<file path="config.mk">
export PLATFORM = asap7
export DESIGN_NAME = sel_accumulator
export DESIGN_NICKNAME = d
export VERILOG_FILES = /design/src/rtl/sel_accumulator.sv
export SDC_FILE = /design/constraint.sdc
export NUM_CORES = 1
export LEC_CHECK = 0
export BUFFER_PORTS_ARGS = -buffer_cell BUFx2_ASAP7_75t_R
export CELL_PAD_IN_SITES_DETAIL_PLACEMENT = 0
export CELL_PAD_IN_SITES_GLOBAL_PLACEMENT = 1
export CORE_ASPECT_RATIO = 1.25
export CORE_UTILIZATION = 35
export CORNER = WC
export CTS_CLUSTER_SIZE = 40
export DETAILED_ROUTE_END_ITERATION = 10
export PLACE_DENSITY_LB_ADDON = 0.08
export SLEW_MARGIN = 20
export SYNTH_ARGS = -nofsm -noshare
export SYNTH_HDL_FRONTEND = slang
export SYNTH_SLANG_ARGS = --single-unit
</file>
<file path="constraint.sdc">
# times in ps, capacitances in fF
create_clock -name clk -period 510 [get_ports clk]
set_clock_uncertainty 10 [all_clocks]
set_input_delay 25.5 -clock clk [delete_from_list [all_inputs] [get_ports clk]]
set_output_delay 25.5 -clock clk [all_outputs]
set_load 5 [all_outputs]
</file>
<file path="src/rtl/sel_accumulator.sv">
// Six-bit wrapping accumulator that adds or subtracts the sum of two 3-bit operands
// each clock, with a sticky carry/borrow flag.
module sel_accumulator (
  input  logic       clk,
  input  logic       i_rst_n,
  input  logic [2:0] i_data1,
  input  logic [2:0] i_data2,
  input  logic [1:0] i_sel,
  output logic [5:0] o_data,
  output logic       o_overflow
);

  localparam logic [1:0] OP_ADD   = 2'b00;
  localparam logic [1:0] OP_SUB   = 2'b01;
  localparam logic [1:0] OP_HOLD  = 2'b10;
  localparam logic [1:0] OP_CLEAR = 2'b11;

  logic [5:0] acc;
  logic       ovf;
  logic [3:0] op_sum;
  logic [6:0] res;
  logic [5:0] acc_next;
  logic       ovf_next;

  // Bit 6 of the 7-bit result is the carry-out on add and the borrow on subtract.
  function automatic logic [6:0] acc_add(input logic [5:0] a, input logic [3:0] s);
    return {1'b0, a} + {3'b000, s};
  endfunction

  function automatic logic [6:0] acc_sub(input logic [5:0] a, input logic [3:0] s);
    return {1'b0, a} - {3'b000, s};
  endfunction

  assign op_sum = {1'b0, i_data1} + {1'b0, i_data2};

  always_comb begin
    acc_next = acc;
    ovf_next = ovf;
    res      = 7'd0;
    case (i_sel)
      OP_ADD: begin
        res      = acc_add(acc, op_sum);
        acc_next = res[5:0];
        ovf_next = ovf | res[6];
      end
      OP_SUB: begin
        res      = acc_sub(acc, op_sum);
        acc_next = res[5:0];
        ovf_next = ovf | res[6];
      end
      OP_HOLD: begin
        acc_next = acc;
        ovf_next = ovf;
      end
      OP_CLEAR: begin
        acc_next = 6'd0;
        ovf_next = 1'b0;
      end
      default: begin
        acc_next = acc;
        ovf_next = ovf;
      end
    endcase
  end

  always_ff @(posedge clk or negedge i_rst_n) begin
    if (!i_rst_n) begin
      acc <= 6'd0;
      ovf <= 1'b0;
    end else begin
      acc <= acc_next;
      ovf <= ovf_next;
    end
  end

  assign o_data     = acc;
  assign o_overflow = ovf;

endmodule

</file>
* Word level (Yosys, flattened, before mapping) *
Cells that the tools add are included.

cells by class
  bitwise gates (word level) = 2
  reductions and logical operators = 1
  multiplexer cells = 2
  add/subtract/negate cells = 3
  equal/unequal tests = 3

operators with widths
  operator                                                                number
  6-bit one-hot mux with 3 select lines                                   1
  6-bit by 4-bit adder with 7-bit output                                  1
  6-bit by 4-bit subtractor with 7-bit output                             1
  3-bit by 3-bit adder with 4-bit output                                  1
  2-bit equality test (second input constant)                             2
  1-bit one-hot mux with 3 select lines                                   1
  2-bit by 1-bit equality test with 1-bit output (second input constant)  1
  2-bit zero test                                                         1
  1-bit OR                                                                2

word-level totals
  output and inout port bits = 7
  flip-flop bits (word level) = 7

* Longest topological paths before layout *
Gate-level depths: netlist of run 1.

  depth in word-level cells = 4
  gate-level depth with buffers = 11
  gate-level depth less buffers = 11

* Least setup slack after synthesis of run 1 *
No wires, ideal clock.

  path type = input -> register
  start point = input port i_data1[0]
  end point = register acc[4] (netlist: o_data[4])
  path buffers = 0
  library setup time = 34.1 ps
  arrival = 491.1 ps
  path slack = -25.2 ps
  stages = 10
  cells stage by stage = NAND2x1 FAx1 INVx1 FAx1 FAx1 INVx1 FAx1 XOR2x2 AND3x1 OR3x1

between the ends
  longest elaborated chain between the ends = 3
  elaborated cells on any way between the ends = 4
  those cells by class = 3 x add/sub; 1 x mux

RTL lines
  element                                                                                                       line    text
  start, declared                                                                                               6       input logic [2:0] i_data1,
  3-bit by 3-bit adder with 4-bit output *                                                                      34      assign op_sum = {1'b0, i_data1} + {1'b0, i_data2};
  6-bit by 4-bit adder with 7-bit output / 6-bit by 4-bit subtractor with 7-bit output (equally long branches)  27, 31
  6-bit one-hot mux with 3 select lines *                                                                       40      case (i_sel)
  end signal, assigned                                                                                          71      acc <= acc_next;
  end, declared                                                                                                 18      logic [5:0] acc;

Mark *: on every way between the ends. The rest lies on a longest branch, timed or not.
A chain may end at the register's enable or synchronous reset.

* Final worst setup path of run 1 *
  start point = register acc[1] (netlist: o_data[1])
  end point = register acc[5] (netlist: o_data[5])

between the ends
  longest elaborated chain between the ends = 2
  elaborated cells on any way between the ends = 3
  those cells by class = 2 x add/sub; 1 x mux

RTL lines
  element                                                                                                       line
  6-bit by 4-bit adder with 7-bit output / 6-bit by 4-bit subtractor with 7-bit output (equally long branches)  27, 31
  6-bit one-hot mux with 3 select lines *                                                                       40

Marked as above.

==> results of run 1 <==
-- area by class of cell --
cell class	count	area, um2
clock buffers	4	0.292
fillers	180	16.4
inverters	15	0.714
multi-input cells	61	7.38
flip-flops and latches	7	2.65
well taps	46	1.34
tie cells	7	0.306
repair buffers	28	2.06
-- registers in the layout (all words and copies together), names as in the netlist --
register and flops:
o_data 6, o_overflow 1
-- how the worst max path moves through the flow --
| stage | endpoint | slack [ps] |
|---|---|---|
| detailed placement | o_data[5] | -6 |
| floorplan | o_data[4] | -8 |
| global placement | o_data[5] | -6 |
| CTS | o_data[5] | 28 |
| global route | o_data[5] | 11 |
| finish | o_data[5] | 32 |
-- per-layer routing --
metal  vias to the layer above  wire length (um)  track usage (%)
M7                           -                 0                0
M3                          29               115             11.0
M2                         449                66             7.75
M1                         339                 -                -
M5                           0                11             2.39
M4                          11                13             2.21
M6                           0                 0                0
-- through the flow --
step | std cells | setup WS, ps
final | 168 | 32.1
after global routing | 168 | 10.7
after detailed placement | 160 | -6.29
after global placement | 160 | -5.55
after floorplan | 96 | -8.24
after CTS | 167 | 27.9
-- power groups by stage --
stage               Sequential [uW]  Clock, uW  Combinational, uW
detailed placement             29.3          0               74.0
finish                         28.8       10.8               73.9
global route                   29.7       11.7               77.6
global placement               29.3          0               74.1
CTS                            29.1       11.0               74.6
floorplan                      25.2          0               65.3
-- layout by cell type, fill, tap and decap left out, types with 2 or more instances in the layout --
master,n
NAND2x1_ASAP7_75t_R,3
DFFASRHQNx1_ASAP7_75t_R,7
FAx1_ASAP7_75t_R,6
AO32x1_ASAP7_75t_R,2
OAI21x1_ASAP7_75t_R,2
AO21x1_ASAP7_75t_R,7
AND4x1_ASAP7_75t_R,2
BUFx2_ASAP7_75t_R,31
NOR2x1_ASAP7_75t_R,3
TIEHIx1_ASAP7_75t_R,7
AO221x1_ASAP7_75t_R,2
AND2x2_ASAP7_75t_R,8
XOR2x2_ASAP7_75t_R,3
AOI211x1_ASAP7_75t_R,2
INVx1_ASAP7_75t_R,13
MAJx2_ASAP7_75t_R,5
AND3x1_ASAP7_75t_R,5
OA21x2_ASAP7_75t_R,3
OR3x1_ASAP7_75t_R,2
-- critical path: cells and delay by family, from the launching register on --
kind                     cells  cell delay [ps]
AND/OR/NAND/NOR              2               70
AO/OA/AOI/OAI                1               37
buffers and inverters        2               84
flip-flops                   1              100
adder cells (fa/ha/maj)      3              147
-- cell families after synthesis --
family	after synthesis	share of synthesized area [%]
simple gates	25	19.8
buf+inv	21	10.3
compound gates	20	21.5
fa+ha+maj	11	16.8
flops	7	23.8
xor+xnor	5	7.31
other cells	1	0.392
==> impl.org, run 1 <==
** Clock network
- After clock tree synthesis, the repair step resized 0 gates.
- After clock tree synthesis, the setup repair step added 0 buffers.
- In this run the number of H-tree levels came out at 1.
- Counting every sink on the clock net gives 7.
- For the worst-skew pair, the clock arrives at the later sink with an insertion delay of 54 ps.
- Quantity of hold-fixing buffers added after cts :: 3
- Buffers inserted during clock tree synthesis total 3.
- Largest buffer count on any clock path :: 2
- Clock-pin slew was measured on the worst setup and hold paths at 23 ps.
- TritonCTS built the clock tree.
- The cell sitting at the root of the clock tree is a BUFx2_ASAP7_75t_R.

** Logic synthesis
- DFFASRHQNx1_ASAP7_75t_R takes more of the synthesized area than any other cell.
- Ranking of synthesized cells by area :: DFFASRHQNx1_ASAP7_75t_R (24%), FAx1_ASAP7_75t_R (11%), AND2x2_ASAP7_75t_R (6.3%)
- Most frequent cell after synthesis :: INVx1_ASAP7_75t_R
- Average instance area after synthesis :: 0.124 um2
- For this run, the register share of the synthesized area comes to 23.8%.
- The cell count after synthesis came out at 90.
- Synthesis instantiated 26 different standard cells from the library.
- Most used DFF post-synth :: DFFASRHQNx1_ASAP7_75t_R
- Synthesis inferred 7 register bits.
- Fraction of post-synthesis cell area in the top cell type by area :: 23.8%
- Most numerous cell types in the synthesized netlist :: INVx1_ASAP7_75t_R (14), AND2x2_ASAP7_75t_R (8), AO21x1_ASAP7_75t_R (7), DFFASRHQNx1_ASAP7_75t_R (7), FAx1_ASAP7_75t_R (6)
- Share of async-settable or async-resettable flops after synthesis :: 100%
- Number of warnings printed during yosys synthesis :: 1
- In this run the cell area of the synthesized design comes to 11.2 um2.

** STA
- Summed negative setup slack over all endpoints :: 0 ps
- Pin slew with the least headroom to its limit :: 146 ps
- Setup violations remaining at the end of the flow were counted as 0.
- Setup repair after global routing left no endpoint under its margin.
- Fmax :: 2.09 GHz
- Hold violation count in the final report :: 0
- Measured against its own limit, the worst slew margin works out to 54.4%.
- The max-slew violation count was 0.
- The routed design could run at a clock period as short as 478 ps.
- After layout, the worst path uses 93.7% of the clock period.
- Hold timing on the final database bottoms out at a slack of 17.5 ps.

** Critical path
- STA classifies the critical path startpoint as a register.
- The critical path in this run is classified as reg2reg.
- Setup crit end kind :: register
- Critical-path cell with the highest stage delay :: DFFASRHQNx1_ASAP7_75t_R
- Max incr delay on CP :: 100 ps
- Maximum fanout count along the critical path :: 3
- Walking the worst path, the cells encountered are INVx1, FAx1, FAx1, INVx1, MAJx2, NAND2x1, AND4x1, AO211x2.
- In this run the worst setup path begins at o_data[1].
- Across all register-to-register paths, the minimum setup slack is 32 ps.
- Data on the critical path is required at its endpoint by 525 ps.
- Counting cells, the worst reg-to-reg path comes to 8.
- Startpoint of the worst-slack reg-to-reg timing path :: o_data[1]
- Data on the critical path arrives at its endpoint at 493 ps.
- Reg-to-Reg End :: o_data[5]

** Detailed routing
- Post-route DRC violation count :: 0
- Initial DRC Count :: 16
- Once detail routing completed, the nets flagged for antenna violations numbered 0.
- The pre-antenna-repair detailed-routing pass consisted of 2 iterations.
- Across all layers, the routed design uses 828 vias.
- After detailed routing, the average wire length per cell comes to 1.23 um.
- Routed wire length :: 206 um
- Vias per inst :: 4.93

** Pwr
- Summed over all nets, the switching power comes to 50.6 uW.
- The design draws 113 uW.
- Power per standard cell area :: 7700 nW/um2
- Of the total power, the share spent switching nets is 44.6%.
- Worst supply voltage drop on vdd :: 4360 uV
- Summed over all cells, the static leakage comes to 0.128 uW.
- The internal power of the cells totals 62.8 uW.
- Per report_power, the sequential group accounts for 25.4% of the total.
- Fraction of power consumed by the clock network :: 9.5%
- Fraction of power consumed by combinational cells :: 65.1%

** Global routing
- Remaining global-route overflow :: 0
- Global-route wire length before repair :: 359 um
- Overall Global Routing Usage :: 4.81%
- The number of global-route vias before repair was 900.
- Maximum number of pins on one net before global-route repair :: 12

** Floorplan
- Starting density of the core :: 35.8%
- During I/O placement, the number of pins put on the boundary was 17.
- Cell Rows :: 23
- Die boundary width :: 7.05 um
- Floorplan die area :: 58.6 um2
- Floorplan die height :: 8.32 um
- The region available for standard cell placement spans 31.2 um2.

** Placed design
- Routability-driven placement finished with a final weighted congestion of 0.513.
- Number of I/O port buffers :: 16
- The placed instances occupy a cell area of 14.2 um2.
- Detailed-placement wirelength estimate :: 176 um

** Hold path
- The path class of the tightest hold or removal check is in2reg.
- The path with the worst hold slack has its endpoint at o_data[1].
- Hold wc startpoint :: i_sel[1]
- Along the worst hold path, the cell count comes to 3.

** Finish
- Share of cells above drive strength 1 :: 46.7%
- The finished cells cover 14.7 um2.
- For this run, the post-layout net count is 139.
- The repair_antennas step left the layout with diodes totalling 0.
- Layout overhead on the synthesized area :: 32.0%
- Core utilization of the finished layout :: 47.3%

** Flow run
- Across the run, the number of max-cap violations was 0.

** Status
- The run finished with clean final reports.
No activity file was read; power rests on OpenSTA's default activity.
==> inputs of run 2 (changes only) <==
--- a/constraint.sdc
+++ b/constraint.sdc
@@ -4,3 +4,3 @@
 set_input_delay 25.5 -clock clk [delete_from_list [all_inputs] [get_ports clk]]
 set_output_delay 25.5 -clock clk [all_outputs]
-set_load 5 [all_outputs]
+set_load 10 [all_outputs]
==> impl.org, run 2 (synthesis gave the netlist of run 1 again) <==
** Status
- Outcome :: completed

** Critical path
- On the critical path the largest part of the delay comes from adder cells.
- In this design, the stage delay of the slowest critical-path cell is 111 ps.
- R2r setup slk :: 27 ps
- Setup crit end kind :: register
- Critical Path RT :: 525 ps
- Maximum fanout count along the critical path :: 3
- Cell chain of the critical path :: NAND2x1, FAx1, FAx1, INVx1, MAJx2, NAND2x1, AND4x1, AO211x2
- STA classifies the critical path startpoint as a register.
- For the worst setup path, the data arrival time is 498 ps.
- Path type of the worst setup path :: reg2reg
- Critical-path cell with the highest stage delay :: DFFASRHQNx1_ASAP7_75t_R
- Measured in cells, the most critical reg-to-reg path has a length of 8.
- The worst register-to-register path begins at o_data[0].
- The most critical setup path has its startpoint at o_data[0].
- Critical path buffers and inverters :: 1
- In this run the critical register-to-register path is captured at o_data[5].

** Clock network
- Count of cells resized by post-cts repair :: 0
- In this run the number of H-tree levels came out at 1.
- Num CTS Buffers :: 3
- The number of setup buffers added after CTS is 0.
- In this run, post-CTS hold repair placed 3 buffers.
- Master cell of the clock root buffer :: BUFx2_ASAP7_75t_R
- Clock sink total :: 7
- In this run the deepest clock path goes through 2 buffers.
- TritonCTS clock tree :: built
- Clock edge transition at the registers on the reported setup and hold paths :: 23 ps
- For the worst-skew pair, the clock arrives at the later sink with an insertion delay of 55 ps.

** Placed design
- The count of buffers added on input and output ports is 16.
- At the end of routability-driven placement, the weighted congestion stood at 0.499.
- Placed insts :: 160
- The placed instances occupy a cell area of 14.2 um2.
- Summed over all nets, the half-perimeter wirelength after detailed placement is 179 um.

** Pwr
- Power dissipated by switching net loads :: 61.5 uW
- For this design the ratio of total power to cell area is 8470 nW/um2.
- Net switching is 49.4% of the power.
- Fraction of power consumed by combinational cells :: 68.0%
- Total power for the finished layout comes to 124 uW.
- Fraction of power consumed by the clock network :: 8.7%
- Across the VDD grid, the largest voltage drop is 4020 uV.
- Registers are responsible for 23.3% of the overall power.
- Internal power comes to 62.8 uW.
- For this design the static power due to leakage is 0.128 uW.

** Flow run
- Count of maximum capacitance violations :: 0

** Detailed routing
- Vias per inst :: 5.06
- Summed over all layers, the routed wires come to 211 um.
- Length of routed wiring on M2 :: 66 um
- After detailed routing, the average wire length per cell comes to 1.26 um.
- Number of nets with antenna violations after detailed routing :: 0
- Routed length on M4 :: 12 um
- Via count :: 845
- After detailed routing, the number of remaining DRC violations is 0.
- After the first detailed-routing iteration, the DRC count stood at 3.
- For this run, the detailed router's first-pass iteration total came to 2.
- Summed over all nets, wire length on M3 after detailed routing comes to 119 um.

** Floorplan
- During I/O placement, the number of pins put on the boundary was 17.
- The die covers 58.6 um2.
- The region available for standard cell placement spans 31.2 um2.
- Cell Rows :: 23
- The die is 7.05 um wide.
- The floorplan step set the die height to 8.32 um.
- Starting density of the core :: 35.8%

** Finish
- Number of flip-flops under the largest register name :: 6
- Layout overhead on the synthesized area :: 31.5%
- Nets@finish :: 138
- In the final layout, the share of cells above drive strength 1 is 47.9%.
- Finished Layout Cells :: 167
- Leaving out fill and tap cells, the most frequent cell in the layout is BUFx2_ASAP7_75t_R.
- With fillers left out, the area of the finished cells amounts to 14.7 um2.
- Leaving out fill and tap cells, the most frequent cells in the layout are BUFx2_ASAP7_75t_R (31), INVx1_ASAP7_75t_R (11), AND2x2_ASAP7_75t_R (8).
- Number of diodes added for antenna fixing :: 0

** Global routing
- Maximum number of pins on one net before global-route repair :: 12
- The number of global-route vias before repair is 862.
- Summed over all layers, the global routing overflow is 0.
- Global-route wire length before repair :: 350 um
- Across every metal layer, demand over resource in global routing totals 4.79%.

** STA
- Fmax :: 2.07 GHz
- Min Tclk post-route :: 483 ps
- Final hold analysis gives a worst-case slack of 1.90 ps.
- The max-slew violation count is 0.
- For the pin with the worst max-slew slack, the measured transition is 147 ps.
- Final period util :: 94.7%
- Number of setup violations in the final report :: 0
- Worst slew margin :: 54.2%
- In the final timing run, aggregate negative setup slack is 0 ps.
- Setup repair after global routing left no endpoint under its margin.
- The number of endpoints with negative hold slack in the final report was 0.

** Hold path
- Worst hold path class :: in2async
## run 2: worst max path at each step
stage	endpoint	cells after the start	slack, ps
finish	o_data[5]	8	27
floorplan	o_data[4]	10	-9
global placement	o_data[5]	11	-10
CTS	o_data[5]	8	22
global route	o_data[5]	8	5
detailed placement	o_data[5]	11	-10
## run 2: metrics by stage
| step | setup slack, ps | util, % |
|---|---|---|
| finish | 27.0 | 47.1 |
| global route | 5.42 | 47.1 |
| CTS | 21.7 | 47.1 |
| detailed placement | -9.86 | 45.4 |
| global placement | -9.63 | 45.4 |
| floorplan | -9.37 | - |
## run 2: power groups by stage
stage          clock [uW]  sequential [uW]  combinational (uW)
2_1_floorplan           0             25.4                76.1
3_3_place_gp            0             29.5                84.8
3_5_place_dp            0             29.4                84.7
4_1_cts              11.0             29.2                85.4
5_1_grt              11.7             29.7                88.0
6_report             10.8             29.0                84.6
## run 2: worst reg2reg max path, stage delays in order, from the launching register on
cell,delay (ps)
DFFASRHQNx1_ASAP7_75t_R,111
NAND2x1_ASAP7_75t_R,43
FAx1_ASAP7_75t_R,49
FAx1_ASAP7_75t_R,42
INVx1_ASAP7_75t_R,36
MAJx2_ASAP7_75t_R,55
NAND2x1_ASAP7_75t_R,19
AND4x1_ASAP7_75t_R,52
AO211x2_ASAP7_75t_R,37
## run 2: layout make-up
cell class                 count  area [um2]
timing repair buffer          27        1.97
inverter                      15       0.744
tap                           46        1.34
tie                            7       0.306
multi-input combinational     61        7.38
fill                         191        16.5
clock buffer                   4       0.292
sequential                     7        2.65
## run 2: per-layer routing
metal / vias to the layer above / track usage [%] / share of wire, %
M7: - / 0 / 0
M6: 0 / 0 / 0
M5: 0 / 2.46 / 5.7
M4: 12 / 2.21 / 5.7
M3: 24 / 11.0 / 56
M2: 472 / 7.50 / 31
M1: 337 / - / -
==> inputs of run 3 (changes only) <==
--- a/config.mk
+++ b/config.mk
@@ -15,4 +15,5 @@
 export DETAILED_ROUTE_END_ITERATION = 10
 export PLACE_DENSITY_LB_ADDON = 0.08
+export REMOVE_ABC_BUFFERS = 1
 export SLEW_MARGIN = 20
 export SYNTH_ARGS = -nofsm -noshare
==> constraint.sdc (replaced) <==
# times in ps, capacitances in fF
create_clock -name clk -period 510 [get_ports clk]
set_clock_uncertainty 10 [all_clocks]
set_input_delay 76.5 -clock clk [delete_from_list [all_inputs] [get_ports clk]]
set_output_delay 76.5 -clock clk [all_outputs]
set_load 10 [all_outputs]
==> impl.org, run 3 (synthesis gave the netlist of run 1 again) <==
** Floorplan
- Core Box Area :: 31.2 um2
- Cell Rows :: 23
- The floorplan step set the die width to 7.05 um.
- From bottom edge to top edge, the die measures 8.32 um.
- The floorplan step defined a die boundary enclosing 58.6 um2.
- For this configuration, the core starts out at a cell density of 35.8%.
- 17 I/O pins were placed.

** Placed design
- Worst setup timing slack at the placement stage :: -78.3 ps
- Number of I/O port buffers :: 16
- The congestion estimate from routability-driven global placement came to 0.522.
- Detailed-placement wirelength estimate :: 183 um

** STA
- Final count of pins violating max slew :: 0
- Hold violation count in the final report :: 0
- Summed negative setup slack over all endpoints :: 0 ps
- The routed design could run at a clock period as short as 499 ps.
- Unrepaired setup endpoints after global routing :: true
- After layout, the worst setup slack is 11.2 ps.
- Pin slew with the least headroom to its limit :: 142 ps
- Timing would allow up to 2.00 GHz.
- Headroom to the max-slew limit came out at 55.6%.
- The worst path uses 97.8% of the clock period.
- Setup violations remaining at the end of the flow were counted as 0.

** Clock network
- Clock H-tree levels :: 1
- Master cell of the clock root buffer :: BUFx2_ASAP7_75t_R
- Clock sink total :: 7
- Hold repair after CTS inserted 0 buffers.
- Clock latency at the later pin of the worst-skew pair :: 54 ps
- Largest buffer count on any clock path :: 2
- TritonCTS clock tree :: built
- Clock-pin slew was measured on the worst setup and hold paths at 23 ps.
- Num CTS Buffers :: 3

** Finish
- The library cell used most frequently in the layout, excluding fill and tap cells, is BUFx2_ASAP7_75t_R.
- Number of flip-flops under the largest register name :: 6
- Layout overhead on the synthesized area :: 34.9%
- Share of cells above drive strength 1 :: 47.5%
- Flip-flop and latch area :: 2.65 um2
- Leaving out fill and tap cells, the most frequent cells in the layout are BUFx2_ASAP7_75t_R (28), INVx1_ASAP7_75t_R (12), AND2x2_ASAP7_75t_R (8).
- Filler cell count :: 188
- The number of antenna diodes in the final layout is 0.
- The multi-input combinational cells in the finished layout cover a total of 7.38 um2.
- At the end of the flow, the number of nets in the layout was 139.

** Critical path
- Counting cells, the worst reg-to-reg path comes to 8.
- Startpoint of the worst-slack reg-to-reg timing path :: o_data[0]
- The most critical setup path has its endpoint at o_data[5].
- Setup crit end kind :: register
- STA puts the critical path data arrival time at 513 ps.
- Critical Path Start :: i_data1[0]
- The worst setup path is launched from a primary input.
- Path type of the worst setup path :: in2reg
- Critical Path RT :: 524 ps
- For flop-to-flop paths, the worst setup slack is 31 ps.
- Reg-to-Reg End :: o_data[5]
- Maximum fanout count along the critical path :: 2

** Global routing
- Maximum number of pins on one net before global-route repair :: 12
- Summed over all layers, the global routing overflow is 0.
- Global routing used 4.81% of the available tracks across all layers.
- Vias in the first global route :: 828
- Global-route wire length before repair :: 360 um

** Status
- The run finished with clean final reports.

** Detailed routing
- Across all layers, the routed design uses 832 vias.
- After detailed routing, the number of remaining DRC violations is 0.
- Vias per inst :: 4.95
- In this run the remaining antenna-violating nets after routing total 0.
- In the final routing, the length of wire on M2 measures 71 um.
- After detailed routing, the average wire length per cell comes to 1.27 um.
- The routed design uses 118 um of M3 wire.
- Detailed routing placed a total of 14 um of wire on M4.
- Initial DRC Count :: 4
- The first TritonRoute pass finished after 2 iterations.
- After detailed routing, the total wire length is 214 um.

** Hold path
- The worst hold path belongs to the class in2async.

** Flow run
- The tool flagged a number of max-cap violations equal to 0.

** Pwr
- Summed over all cells, the static leakage comes to 0.136 uW.
- Worst supply voltage drop on vdd :: 3950 uV
- Power comes to 126 uW.
- Power per standard cell area :: 8390 nW/um2
==> run 3: changes by cell type in the layout (fill, tap and decap cells not counted) <==
| cell | delta |
|---|---|
| BUFx4f_ASAP7_75t_R | +1 |
| INVx1_ASAP7_75t_R | +1 |
| BUFx12f_ASAP7_75t_R | +1 |
| BUFx3_ASAP7_75t_R | +1 |
| BUFx2_ASAP7_75t_R | -3 |
| BUFx6f_ASAP7_75t_R | +1 |
| INVx2_ASAP7_75t_R | -1 |
==> run 3: area by class of cell <==
| cell class | instances | area share [%] |
|---|---|---|
| tie cells | 7 | 2.03 |
| clock buffers | 4 | 1.94 |
| repair buffers | 28 | 15.7 |
| flip-flops and latches | 7 | 17.6 |
| inverters | 15 | 4.84 |
| multi-input cells | 61 | 49.0 |
| well taps | 46 | 8.91 |
==> run 3: worst min-delay path by stage <==
stage	end	depth (start not counted)
floorplan	o_data[0]	0
detailed placement	o_overflow	1
finish	o_overflow	1
CTS	o_data[1]	1
global route	o_overflow	1
global placement	o_overflow	1
==> run 3: worst max-delay path: stages <==
cell and delay, ps:
BUFx12f_ASAP7_75t_R 20, NAND2x2_ASAP7_75t_R 17, FAx1_ASAP7_75t_R 79, INVx1_ASAP7_75t_R 35, FAx1_ASAP7_75t_R 44, FAx1_ASAP7_75t_R 42
INVx1_ASAP7_75t_R 37, MAJx2_ASAP7_75t_R 54, NAND2x1_ASAP7_75t_R 17, AND4x1_ASAP7_75t_R 51, AO211x2_ASAP7_75t_R 37
==> run 3: what timing repair did <==
item | in CTS | in global routing
setup endpoints to repair | 2 | 3
pin swaps | 7 | 5
setup buffers | 2 | 1
resized for setup | 7 | 6
==> run 3: power by group <==
group	leakage (uW)	switching (uW)	total (uW)	internal, uW
Sequential	0.0156	9.52	28.8	19.3
Combinational	0.117	47.6	86.8	39.0
Clock	0.00377	4.68	10.8	6.13
Total	0.136	61.8	126	64.5
==> run 3: routing by layer <==
layer  part of all wire, %  global-route usage, %
M2                      33                   8.97
M3                      55                   10.6
M4                     6.5                   1.99
M5                     4.2                   1.74
M6                       0                      0
M7                       0                      0
==> run 3: stage by stage <==
stage | utilization [%] | cell area, um2 | hold slack, ps | std cells
finish | 48.3 | 15.1 | 7.37 | 168
global route | 48.3 | 15.1 | 3.83 | 168
CTS | 47.3 | 14.8 | 7.56 | 167
detailed placement | 45.3 | 14.1 | 68.4 | 161
global placement | 45.3 | 14.1 | 67.5 | 161
floorplan | - | 11.0 | 38.3 | 90
